--- src/rtl/and_chain_pipe.sv ---
// rtl/and_chain_pipe.sv - pipelined AND chain, one register stage per AND term, valid/ready on both ends
// Optional registered parity output out_par when AND_CHAIN_PIPE_PARITY_EN is defined.
module and_chain_pipe #(
    parameter int WIDTH = 8,
    parameter int DEPTH = 3,
    parameter int CNT_W = 16
) (
    input  logic                   clk,
    input  logic                   rst,
    input  logic                   in_valid,
    output logic                   in_ready,
    input  logic [WIDTH-1:0]       in_data,
    input  logic [DEPTH*WIDTH-1:0] in_mask,
    output logic                   out_valid,
    input  logic                   out_ready,
    output logic [WIDTH-1:0]       out_data,
`ifdef AND_CHAIN_PIPE_PARITY_EN
    output logic                   out_par,
`endif
    output logic [CNT_W-1:0]       out_count
);

    // Stage k keeps only masks k+1..DEPTH, packed back to back: a triangular store.
    function automatic int moff(input int k);
        return WIDTH * (k * DEPTH - (k * (k - 1)) / 2);
    endfunction

    localparam int MT = WIDTH * DEPTH * (DEPTH + 1) / 2;

    logic [DEPTH:0]            r_valid;
    logic [DEPTH:0][WIDTH-1:0] r_data;
    logic [MT-1:0]             r_msk;
    logic [CNT_W-1:0]          r_count;

    logic [DEPTH:0]            w_adv;
    logic [DEPTH:0]            w_vin;
    logic [DEPTH:0]            w_load;
    logic [DEPTH:0]            w_valid_nxt;
    logic [DEPTH:0][WIDTH-1:0] w_data_nxt;
    logic [MT-1:0]             w_msk_nxt;

    genvar k;
    generate
        for (k = 0; k <= DEPTH; k++) begin : g_stage
            // A stage moves when it is empty or every stage after it is able to move.
            assign w_adv[k]       = ~(&r_valid[DEPTH:k]) | out_ready;
            assign w_load[k]      = w_adv[k] & w_vin[k];
            assign w_valid_nxt[k] = w_adv[k] ? w_vin[k] : r_valid[k];

            if (k == 0) begin : g_head
                assign w_vin[k]      = in_valid;
                assign w_data_nxt[k] = w_load[k] ? in_data : r_data[k];
                assign w_msk_nxt[0 +: DEPTH*WIDTH] =
                    w_load[k] ? in_mask : r_msk[0 +: DEPTH*WIDTH];
            end else begin : g_term
                localparam int PO = moff(k - 1);
                assign w_vin[k]      = r_valid[k-1];
                assign w_data_nxt[k] =
                    w_load[k] ? (r_data[k-1] & r_msk[PO +: WIDTH]) : r_data[k];
                if (k < DEPTH) begin : g_fwd
                    localparam int MO = moff(k);
                    localparam int MW = (DEPTH - k) * WIDTH;
                    assign w_msk_nxt[MO +: MW] =
                        w_load[k] ? r_msk[PO + WIDTH +: MW] : r_msk[MO +: MW];
                end
            end
        end
    endgenerate

    always_ff @(posedge clk) begin
        if (rst) begin
            r_valid <= '0;
            r_data  <= '0;
            r_msk   <= '0;
            r_count <= '0;
        end else begin
            r_valid <= w_valid_nxt;
            r_data  <= w_data_nxt;
            r_msk   <= w_msk_nxt;
            if (r_valid[DEPTH] && out_ready) begin
                r_count <= r_count + CNT_W'(1);
            end
        end
    end

`ifdef AND_CHAIN_PIPE_PARITY_EN
    logic             r_par;
    logic [WIDTH-1:0] w_last;

    assign w_last = r_data[DEPTH-1] & r_msk[moff(DEPTH - 1) +: WIDTH];

    always_ff @(posedge clk) begin
        if (rst) begin
            r_par <= 1'b0;
        end else if (w_load[DEPTH]) begin
            r_par <= ^w_last;
        end
    end

    assign out_par = r_par;
`endif

    assign in_ready  = w_adv[0];
    assign out_valid = r_valid[DEPTH];
    assign out_data  = r_data[DEPTH];
    assign out_count = r_count;

endmodule
--- config.mk ---
export PLATFORM = ihp-sg13g2
export DESIGN_NAME = and_chain_pipe
export DESIGN_NICKNAME = d
export VERILOG_FILES = /design/src/rtl/and_chain_pipe.sv
export SDC_FILE = /design/constraint.sdc
export NUM_CORES = 1
export LEC_CHECK = 0
export BUFFER_PORTS_ARGS = -buffer_cell sg13g2_buf_2
export CORE_UTILIZATION = 50
export DETAILED_ROUTE_END_ITERATION = 10
export PLACE_DENSITY = 0.83
export SLEW_MARGIN = 5
export SYNTH_ARGS = -nofsm -noshare
export SYNTH_HDL_FRONTEND = slang
export SYNTH_SLANG_ARGS = --single-unit
--- constraint.sdc ---
create_clock -name clk -period 1.3 [get_ports clk]
set_input_delay 0.26 -clock clk [delete_from_list [all_inputs] [get_ports clk]]
set_output_delay 0.26 -clock clk [all_outputs]
set_load 0.01 [all_outputs]
; ---- Word level (Yosys, flattened, before mapping)
; Index checks and enable logic that the tools add are counted.
; W data, S select, Z words.
[totals]
output_inout_bits = 26
wordCells = 32
reg_bits = 100
[op_classes]
bitwise_logic = 15
reduce_logical = 4
n_addsub = 1
[op_table]
columns = cell, n
row1 = $and A8 B8 Y8, 3
row2 = $add A16 B1 Y16 const B, 1
row3 = $and A1 B1 Y1, 4
row4 = $not A1 Y1, 4
row5 = $or A1 B1 Y1, 4
row6 = $reduce_and A4 Y1, 1
row7 = $reduce_and A3 Y1, 1
row8 = $reduce_and A2 Y1, 1
row9 = $logic_and A1 B1 Y1, 1

; ---- Depth between registers and ports, before layout
; Gate-level depths: netlist (run 1).
[depth]
ltp_word = 4
mapped_depth = 6

; ---- Worst setup path after synthesis (run 1)
; Ideal clock, no wire load.
[synth_path]
path_kind = register to register
startpoint = register r_valid[3]
endpoint = register r_data[0] (netlist bit)
arrival_ns = 0.960
required_time_ns = 1.182
stages_incl_launch_ff = 7
setup_time_ns = 0.118
path_buffers = 2
path_slack_ns = 0.222
period_less_slack_ns = 1.078
cell_sequence = dfrbpq_1 -> and2_1 -> nand3_1 -> and2_1 -> buf_8 -> buf_16 -> mux2_1
[synth_via]
elab_chain_cells = 4
[synth_rtl]
columns = item, line_no
row1 = start: declaration, 30  ; logic [DEPTH:0] r_valid;
row2 = start signal: assignment, 77  ; r_valid <= w_valid_nxt;
row3 = $reduce_and A4 Y1, 46  ; assign w_adv[k] = ~(&r_valid[DEPTH:k]) | out_ready;
row4 = $not A1 Y1, 46
row5 = $or A1 B1 Y1, 46
row6 = via in_ready, 11  ; output logic in_ready,
row7 = $and A1 B1 Y1, 47  ; assign w_load[k] = w_adv[k] & w_vin[k];
row8 = end signal: assignment, 78  ; r_data <= w_data_nxt;
row9 = end: declaration, 31  ; logic [DEPTH:0][WIDTH-1:0] r_data;
; The timed path passes the listed nets, and every way through them passes these cells.
; A chain may end at the register's enable or synchronous reset.

; ---- Worst setup path after layout (run 1)
[layout_path]
startpoint = register r_valid[3]
endpoint = output in_ready
[layout_via]
elab_chain_cells = 3
[layout_rtl]
columns = item, line_no
row1 = $reduce_and A4 Y1, 46
row2 = $not A1 Y1, 46
row3 = $or A1 B1 Y1, 46
row4 = end: declaration, 11
; No other way between the ends.

==> metrics.md, run 1 <==
| Metric | Value |
|---|---|
| Status | finished, violations left |
| Failing checks | fanout limit |
| Element type at the critical path end | primary output |
| CTS clk-pin slew, worst paths | 0.04 ns |
| Pwr per Cell Area | 613 nW/µm² |
| Pleak | 449 nW |
| VDD IR-drop max | 0.00935 V |
| Design Area, Final | 10200 µm² |
| Data required, critical path | 1.04 ns |
| CTS root buf | buf_4 |
| Reg-to-reg setup timing slack | 0.11 ns |
| Max-cap viol count | 0 |
| TritonCTS Sinks | 100 |
| Routed Metal2 length | 7680 µm |
| Family with the most delay on the worst path | simple AND/OR/NAND/NOR gates |
| CTS tree | done |
| Initial antenna violation count | 0 |
| 1st-iter DRT viols | 131 |
| Worst path max stage delay | 0.22 ns |
| # diodes | 0 |
| Fmax | 807 MHz |
| Via density | 5.15 |
| CP Launch Point | r_valid[3] |
| Core ar. | 16700 µm² |
| Most frequent cells in the layout | 100 x tiehi, 98 x dfrbpq_1, 79 x nand2_1, 69 x buf_2, 65 x nor2b_1 |
| Crit path cell chain | and2_2 -> nand3_1 -> buf_2 -> buf_2 |
| Bufs and invs on worst path | 2 |
| CTS max path bufs | 2 |
| Drt drc | 0 |
| Unique masters post-synth | 26 |
| Final worst-path cycle share | 95.3% |
| CP Max Fanout | 7 |
| Synthesis Warnings | 1 |
| Via Count | 3434 |
| Routability cong. | 0.519 |
| Cts hold-fix bufs | 0 |
| Die height | 165 µm |
| Metal3 Wirelength | 5790 µm |
| First-pass GRT wire length | 22200 µm |
| Syn-to-layout area delta | 20.7% |
| ANT nets after route | 0 |
| WL Metal4 | 164 µm |
| Worst path slowest cell | dfrbpq_2 |
| H-tree Lvls | 4 |
| Post-Syn Area | 8490 µm² |
| Hold path depth | 3 |
| Cell repeated most along the worst path | buf_2 |
| Layout cell share with drive strength beyond 1 | 14.1% |
| Wirelength per Cell | 20.4 µm |
| Aggregate global-route resource usage | 7.18% |
| Sequential area share after synthesis | 57.7% |
| Max-fanout violation count | 1 |
| Layout Nets | 693 |
| Crit path to | in_ready |
| Final setup vio count | 0 |
| Final hold vios | 0 |
| Fillers | 851 |
| Worst path arrival time | 0.98 ns |
| R2r endpoint | r_msk[27] |
| Port bufs | 61 |
| Largest net degree at the start of global routing | 17 |
| TAP cells | 0 |
| Worst skew pair latency | 0.34 ns |
| Final Max Slew Viols | 0 |
| Reg2reg path depth | 7 |
| Setup ws final | 0.0615 ns |
| Detailed placement HPWL | 10900 µm |
| Row Count | 34 |
| Placed Area | 9740 µm² |
| Synth Instances | 462 |
| Remaining global-route overflow | 0 |
| FF-to-FF Start | r_valid[3] |
| Critical path class | flip-flop to primary output |
| Die area | 27300 µm² |
| Worst-margin pin slew | 0.271 ns |
| Worst Skew | 0.00476 ns |
| Starting Density | 50.9% |
| WP depth | 4 |
| CP Launch Type | flip-flop |
| Final critical-path required period | 1.24 ns |
| Pre-CTS setup slack | 0.0311 ns |
| DRT Pass-1 Iters | 4 |
| Max transition margin | 89.2% |
| Die Span X | 165 µm |
| Most common cell after layout, fill and taps aside | tiehi |
| # IOs | 62 |
| Syn_area_per_cell | 18.4 µm² |
| HP Class | input port to flip-flop |
| Synth Register Bits | 100 |
| Number of global-route vias before repair | 3656 |
| Routed WL | 13600 µm |
| CTS Buf Count | 17 |
==> Yosys cell counts <==
| library cell | number | area, µm² |
|---|---|---|
| a21oi_1 | 58 | 526 |
| a21oi_2 | 1 | 14.5 |
| and2_1 | 5 | 45.4 |
| and4_1 | 2 | 29.0 |
| buf_1 | 24 | 174 |
| buf_16 | 3 | 136 |
| buf_2 | 11 | 99.8 |
| buf_8 | 1 | 23.6 |
| dfrbpq_1 | 100 | 4900 |
| inv_1 | 5 | 27.2 |
| mux2_1 | 33 | 599 |
| nand2_1 | 79 | 573 |
| nand2b_1 | 1 | 9.07 |
| nand3_1 | 30 | 272 |
| nand3b_1 | 1 | 12.7 |
| nand4_1 | 6 | 65.3 |
| nor2_1 | 11 | 79.8 |
| nor2b_1 | 65 | 590 |
| nor2b_2 | 1 | 12.7 |
| nor4_1 | 1 | 10.9 |
| o21ai_1 | 7 | 63.5 |
| or2_1 | 1 | 9.07 |
| or3_1 | 6 | 76.2 |
| tiehi | 1 | 7.26 |
| xnor2_1 | 3 | 43.5 |
| xor2_1 | 6 | 87.1 |
==> cell families (layout without fill, tap and decap cells) <==
logic type / after synthesis / after routing / synth area share (%)
AND/OR/NAND/NOR: 209 / 209 / 21.0
flip-flops: 100 / 100 / 57.7
AO/OA/AOI/OAI: 66 / 66 / 7.12
buffers and inverters: 44 / 150 / 5.43
multiplexers: 33 / 33 / 7.06
XOR/XNOR: 9 / 9 / 1.54
other: 1 / 100 / 0.0855
==> layout make-up <==
class / instances / area, µm² / share of cell area [%]
Clock buffer: 17 / 392 / 3.83
Sequential cell: 100 / 4900 / 47.9
Multi-Input combinational cell: 317 / 3120 / 30.5
Timing Repair Buffer: 116 / 1010 / 9.83
Tie cell: 100 / 726 / 7.09
Clock inverter: 12 / 65.3 / 0.638
Inverter: 5 / 27.2 / 0.266
==> report_power, final <==
part	total, W	switching, W	internal [W]
combinational	0.000299	0.000149	0.000150
clock	0.00170	0.000745	0.000957
sequential	0.00428	0.0000269	0.00425
total	0.00628	0.000921	0.00536
==> layer usage <==
metal   share of wire, %  GRT usage [%]
Metal2                56           18.9
Metal3                42           10.7
Metal4               1.2              0
Metal5                 0              0
==> state kept, by name (all words and copies together) (netlist names) <==
register / count
out_data: 8
r_valid: 4
out_count: 16
r_msk: 48
r_data: 24
==> worst register-to-register path: cells and delay by family (launching register included) <==
kind                   cells  stage delay [ns]
AOI/OAI and AO/OA          2             0.23
buffers and inverters      3             0.38
DFF                        1             0.22
and+or+nand+nor            2             0.24
==> stage by stage <==
step	setup TNS [ns]	utilization, %	total power, W	instances	hold slack [ns]
floorplan	0	-	0.00454	561	0.268
global placement	0	58.4	0.00460	632	0.280
detailed placement	0	58.5	0.00461	633	0.285
CTS	0	61.2	0.00630	662	0.0888
global route	-0.0326	61.5	0.00646	667	0.0938
finish	0	61.5	0.00628	667	0.101
==> how the worst min path moves through the flow <==
stage / from / endpoint
CTS: in_valid / r_valid[0]
floorplan: out_data[7] / out_data[7]
detailed placement: r_data[16] / r_data[16]
global placement: r_msk[17] / r_msk[33]
global route: in_valid / r_valid[0]
finish: in_valid / r_valid[0]
==> what timing repair did <==
| action | in CTS | in global routing |
|---|---|---|
| setup buffers | 0 | 5 |
| pin swaps | 0 | 1 |
| setup endpoints to repair | 1 | 1 |
| resized for setup | 2 | 2 |
(Power assumes the default switching activity.)
==> run 2: changes to the inputs <==
--- a/config.mk
+++ b/config.mk
@@ -6,9 +6,11 @@
 export NUM_CORES = 1
 export LEC_CHECK = 0
 export BUFFER_PORTS_ARGS = -buffer_cell sg13g2_buf_2
+export CORE_MARGIN = 20
 export CORE_UTILIZATION = 50
 export DETAILED_ROUTE_END_ITERATION = 10
-export PLACE_DENSITY = 0.83
+export PLACE_DENSITY = 0.81
+export SKIP_LAST_GASP = 1
 export SLEW_MARGIN = 5
 export SYNTH_ARGS = -nofsm -noshare
 export SYNTH_HDL_FRONTEND = slang
==> metrics.md, run 2 (same netlist as run 1, synthesis figures left out) <==
| Metric | Value |
|---|---|
| Pwr per Cell Area | 611 nW/µm² |
| Via density | 5.16 |
| Worst path max stage delay | 0.21 ns |
| Row Count | 33 |
| Worst path slowest cell | dfrbpq_2 |
| WL Metal4 | 272 µm |
| Clk pwr share | 27.1% |
| CP Launch Type | flip-flop |
| CTS tree | done |
| Max-cap viol count | 0 |
| Routability cong. | 0.505 |
| Number of global-route vias before repair | 3606 |
| Via Count | 3429 |
| Final worst-path cycle share | 97.4% |
| Most frequent cells in the layout | 100 x tiehi, 97 x dfrbpq_1, 79 x nand2_1, 66 x buf_2, 65 x nor2b_1 |
| Post-route insts no fill | 665 |
| FF-to-FF Start | r_valid[3] |
| Initial antenna violation count | 0 |
| Max FFs per register | 48 |
| Worst path arrival time | 1.01 ns |
| Final Max Slew Viols | 0 |
| H-tree Lvls | 4 |
| CTS root buf | buf_4 |
| R2r endpoint | out_count[8] |
| VDD IR-drop max | 0.00618 V |
| Pwr Total | 0.00628 W |
| Pleak | 417 nW |
| ANT nets after route | 0 |
| Final hold vios | 0 |
| Starting Density | 52.3% |
| Die area | 29000 µm² |
| Syn-to-layout area delta | 21.1% |
| Fmax | 790 MHz |
| Max transition margin | 89.5% |
| Die Span X | 170 µm |
| Final critical-path required period | 1.27 ns |
| CP Launch Point | r_valid[3] |
| Worst-margin pin slew | 0.262 ns |
| TritonCTS Sinks | 100 |
| Metal3 Wirelength | 5650 µm |
| Crit path cell chain | and2_2 -> nand3_1 -> buf_1 -> buf_2 |
| CTS clk-pin slew, worst paths | 0.04 ns |
| Drt drc | 0 |
| HP Class | input port to flip-flop |
| CTS max path bufs | 2 |
| Core ar. | 16200 µm² |
| Wirelength per Cell | 20.3 µm |
| Port bufs | 61 |
| Worst skew pair latency | 0.34 ns |
| Design Area, Final | 10300 µm² |
| Die height | 170 µm |
| Biggest register | r_msk |
| Layout cell share with drive strength beyond 1 | 14.6% |
| Crit path to | in_ready |
| First-pass GRT wire length | 21700 µm |
| Combinational Power Share | 4.9% |
| Worst Skew | 0.00529 ns |
| Data required, critical path | 1.04 ns |
| Largest net degree at the start of global routing | 17 |
| DRT Pass-1 Iters | 4 |
| Element type at the critical path end | primary output |
| Placed insts | 631 |
| CTS Buf Count | 17 |
| Aggregate global-route resource usage | 6.55% |
| Reg2reg path depth | 5 |
| Routed Metal2 length | 7570 µm |
| Internal power | 0.00536 W |
| Detailed placement HPWL | 10800 µm |
| Critical path class | flip-flop to primary output |
| Routed WL | 13500 µm |
| NetSw | 0.000918 W |
| Pre-CTS setup slack | 0.0640 ns |
| Layout Nets | 691 |
| Placed Area | 9780 µm² |
| Status | finished, violations left |
| Most common cell after layout, fill and taps aside | tiehi |
| # diodes | 0 |
| TAP cells | 0 |
| Remaining global-route overflow | 0 |
| Final setup vio count | 0 |
| Sequential power share | 68.0% |
| CP Max Fanout | 6 |
| Switching part of the total | 14.6% |
| Failing checks | fanout limit |
| Final core occ | 63.3% |
| # IOs | 62 |
| 1st-iter DRT viols | 163 |
| Fillers | 852 |
| Cts hold-fix bufs | 0 |
| Max-fanout violation count | 1 |
| Reg-to-reg setup timing slack | 0.15 ns |
| Setup ws final | 0.0338 ns |
==> run 2: cell type report <==
| class | count | area, µm² | share of cell area, % |
|---|---|---|---|
| multi-input cells | 317 | 3120 | 30.4 |
| clock buffers | 17 | 392 | 3.81 |
| tie cells | 100 | 726 | 7.06 |
| inverters | 5 | 27.2 | 0.265 |
| flip-flops and latches | 100 | 4900 | 47.7 |
| clock inverters | 12 | 65.3 | 0.636 |
| repair buffers | 114 | 1040 | 10.1 |
==> run 2: timing repair <==
item / 4_1_cts / 5_1_grt
setup buffers: 0 / 5
gates resized for setup: 1 / 3
setup endpoints to repair: 1 / 1
==> run 2: metrics by stage <==
| stage | hold slack [ns] | TNS, ns |
|---|---|---|
| 6_report | 0.0897 | 0 |
| 5_1_grt | 0.0952 | -0.0501 |
| 4_1_cts | 0.0784 | 0 |
| 3_5_place_dp | 0.285 | 0 |
| 3_3_place_gp | 0.280 | 0 |
| 2_1_floorplan | 0.268 | 0 |
==> run 2: critical path, delay by kind of cell, from the launching register on <==
kind,cells,cell delay (ns)
flops,1,0.21
buf+inv,2,0.20
simple gates,2,0.26
==> run 2: worst min-delay path by stage <==
stage,from,to,slack (ns),depth (start not counted)
CTS,in_valid,r_valid[0],0.08,3
detailed placement,r_msk[11],r_msk[27],0.28,2
global placement,r_msk[11],r_msk[27],0.28,2
global route,in_valid,r_valid[0],0.1,3
finish,in_valid,r_valid[0],0.09,3
floorplan,out_data[7],out_data[7],0.27,2
==> run 2: layer usage <==
layer   track usage [%]  share of wire, %
Metal2             16.9                56
Metal3             10.1                42
Metal4                0               2.0
Metal5                0                 0
==> run 2: power groups by stage <==
stage / Combinational (W) / Clock [W] / Sequential, W
4_1_cts: 0.000301 / 0.00173 / 0.00427
2_1_floorplan: 0.000225 / 0 / 0.00431
6_report: 0.000307 / 0.00170 / 0.00427
5_1_grt: 0.000340 / 0.00185 / 0.00428
3_5_place_dp: 0.000299 / 0 / 0.00432
3_3_place_gp: 0.000291 / 0 / 0.00432
==> run 3: changes to the inputs <==
--- a/config.mk
+++ b/config.mk
@@ -5,11 +5,12 @@
 export SDC_FILE = /design/constraint.sdc
 export NUM_CORES = 1
 export LEC_CHECK = 0
-export BUFFER_PORTS_ARGS = -buffer_cell sg13g2_buf_2
+export BUFFER_PORTS_ARGS = -buffer_cell sg13g2_buf_1
 export CORE_MARGIN = 20
 export CORE_UTILIZATION = 50
 export DETAILED_ROUTE_END_ITERATION = 10
 export PLACE_DENSITY = 0.81
+export SETUP_SLACK_MARGIN = 0.02
 export SKIP_LAST_GASP = 1
 export SLEW_MARGIN = 5
 export SYNTH_ARGS = -nofsm -noshare
==> metrics.md, run 3 (same netlist as run 1, synthesis figures left out) <==
| Metric | Value |
|---|---|
| Status | finished, violations left |
| Failing checks | fanout limit |
| ANT nets after route | 0 |
| # IOs | 62 |
| Wirelength per Cell | 20.1 µm |
| Worst Skew | 0.00397 ns |
| Detailed placement HPWL | 10600 µm |
| VDD IR-drop max | 0.00828 V |
| Starting Density | 52.3% |
| CTS root buf | buf_4 |
| Die height | 170 µm |
| First-pass GRT wire length | 22000 µm |
| TAP cells | 0 |
| Final critical-path required period | 1.22 ns |
| Worst skew pair latency | 0.34 ns |
| Die area | 29000 µm² |
| Row Count | 33 |
| Die Span X | 170 µm |
| Syn-to-layout area delta | 20.0% |
| 1st-iter DRT viols | 159 |
| Data required, critical path | 1.04 ns |
| Critical path class | flip-flop to primary output |
| NetSw | 0.000912 W |
| Post-route insts no fill | 668 |
| Biggest register | r_msk |
| Routed WL | 13400 µm |
| Unrepaired setup endpoints after global routing | yes |
| CP Launch Type | flip-flop |
| Most frequent cells in the layout | 102 x buf_1, 100 x tiehi, 97 x dfrbpq_1, 79 x nand2_1, 65 x nor2b_1 |
| Worst-margin pin slew | 0.267 ns |
| Port bufs | 61 |
| Cts hold-fix bufs | 0 |
| Max transition margin | 89.3% |
| Max-cap viol count | 0 |
| Layout Nets | 694 |
| Number of global-route vias before repair | 3644 |
| Pwr per Cell Area | 615 nW/µm² |
| Remaining global-route overflow | 0 |
| Final hold vios | 0 |
| CTS tree | done |
| Routability cong. | 0.504 |
| Final setup vio count | 0 |
| H-tree Lvls | 4 |
| Final worst-path cycle share | 94.2% |
| CP Max Fanout | 5 |
| Largest net degree at the start of global routing | 17 |
| Final core occ | 62.7% |
| Combinational Power Share | 4.7% |
| Final Max Slew Viols | 0 |
| Final setup TNS | 0 ns |
| Most common cell after layout, fill and taps aside | buf_1 |
| Fmax | 817 MHz |
| # diodes | 0 |
| DRT Pass-1 Iters | 4 |
| Sequential power share | 68.3% |
| Clk pwr share | 27.1% |
| Layout cell share with drive strength beyond 1 | 5.69% |
| Max-fanout violation count | 1 |
| Element type at the critical path end | primary output |
| CTS max path bufs | 2 |
| Via density | 5.05 |
| Max FFs per register | 48 |
| TritonCTS Sinks | 100 |
| Switching part of the total | 14.6% |
| Worst path arrival time | 0.96 ns |
| Core ar. | 16200 µm² |
| Via Count | 3375 |
| Drt drc | 0 |
| Pleak | 427 nW |
| CTS clk-pin slew, worst paths | 0.04 ns |
| Placed insts | 635 |
| CTS Buf Count | 17 |
| Aggregate global-route resource usage | 6.53% |
| Internal power | 0.00535 W |
| Initial antenna violation count | 0 |
| HP Class | input port to flip-flop |
-- run 3: changes by cell type in the layout (fill, tap and decap cells not counted) --
cell	change
buf_1	+62
buf_2	-57
buf_4	-2
-- run 3: path summary, 6_finish.rpt --
kind                                 start         end  slack (ns)  depth (start not counted)
worst min-delay path              in_valid  r_valid[0]         0.1                          3
worst max register to register  r_valid[3]  r_data[14]        0.15                          7
worst max-delay path            r_valid[2]    in_ready        0.08                          4
worst min register to register   r_msk[21]   r_msk[37]        0.29                          2
-- run 3: metal layers --
layer   vias up  track usage [%]  wire length, µm
Metal1     1917                -                -
Metal2     1420             16.9             7670
Metal3       38             10.1             5590
Metal4        0                0              178
Metal5        -                0                0
-- run 3: what timing repair did --
item / CTS / global route
pin swaps: 0 / 2
resized for setup: 2 / 3
cloned: 0 / 0
setup buffers: 2 / 2
setup endpoints to repair: 1 / 19
hold endpoints to repair: 0 / 0
-- run 3: power by group through the flow --
stage	logic [W]	clock network, W	registers (W)
global placement	0.000278	0	0.00432
finish	0.000293	0.00169	0.00428
detailed placement	0.000287	0	0.00432
global route	0.000327	0.00186	0.00428
floorplan	0.000225	0	0.00431
CTS	0.000289	0.00174	0.00427
-- run 3: stage by stage --
stage               setup slack (ns)  total power, W  area [µm²]  hold WS (ns)
floorplan                      0.222         0.00454        9200         0.268
finish                        0.0753         0.00626       10200        0.0958
global route                -0.00721         0.00646       10200        0.0726
global placement              0.0756         0.00460        9660         0.280
CTS                           0.0268         0.00630       10200        0.0875
detailed placement            0.0431         0.00461        9680         0.280
-- run 3: layout make-up --
| class | instances | area (µm²) |
|---|---|---|
| fillers | 813 | 6050 |
| flip-flops and latches | 100 | 4900 |
| multi-input cells | 317 | 3120 |
| repair buffers | 117 | 945 |
| tie cells | 100 | 726 |
| clock buffers | 17 | 392 |
| clock inverters | 12 | 65.3 |
| inverters | 5 | 27.2 |
-- run 3: worst max-delay path, cell delays in order, from the launching register on --
cell,delay [ns]
dfrbpq_2,0.21
and2_2,0.13
nand3_1,0.10
buf_1,0.09
buf_1,0.10
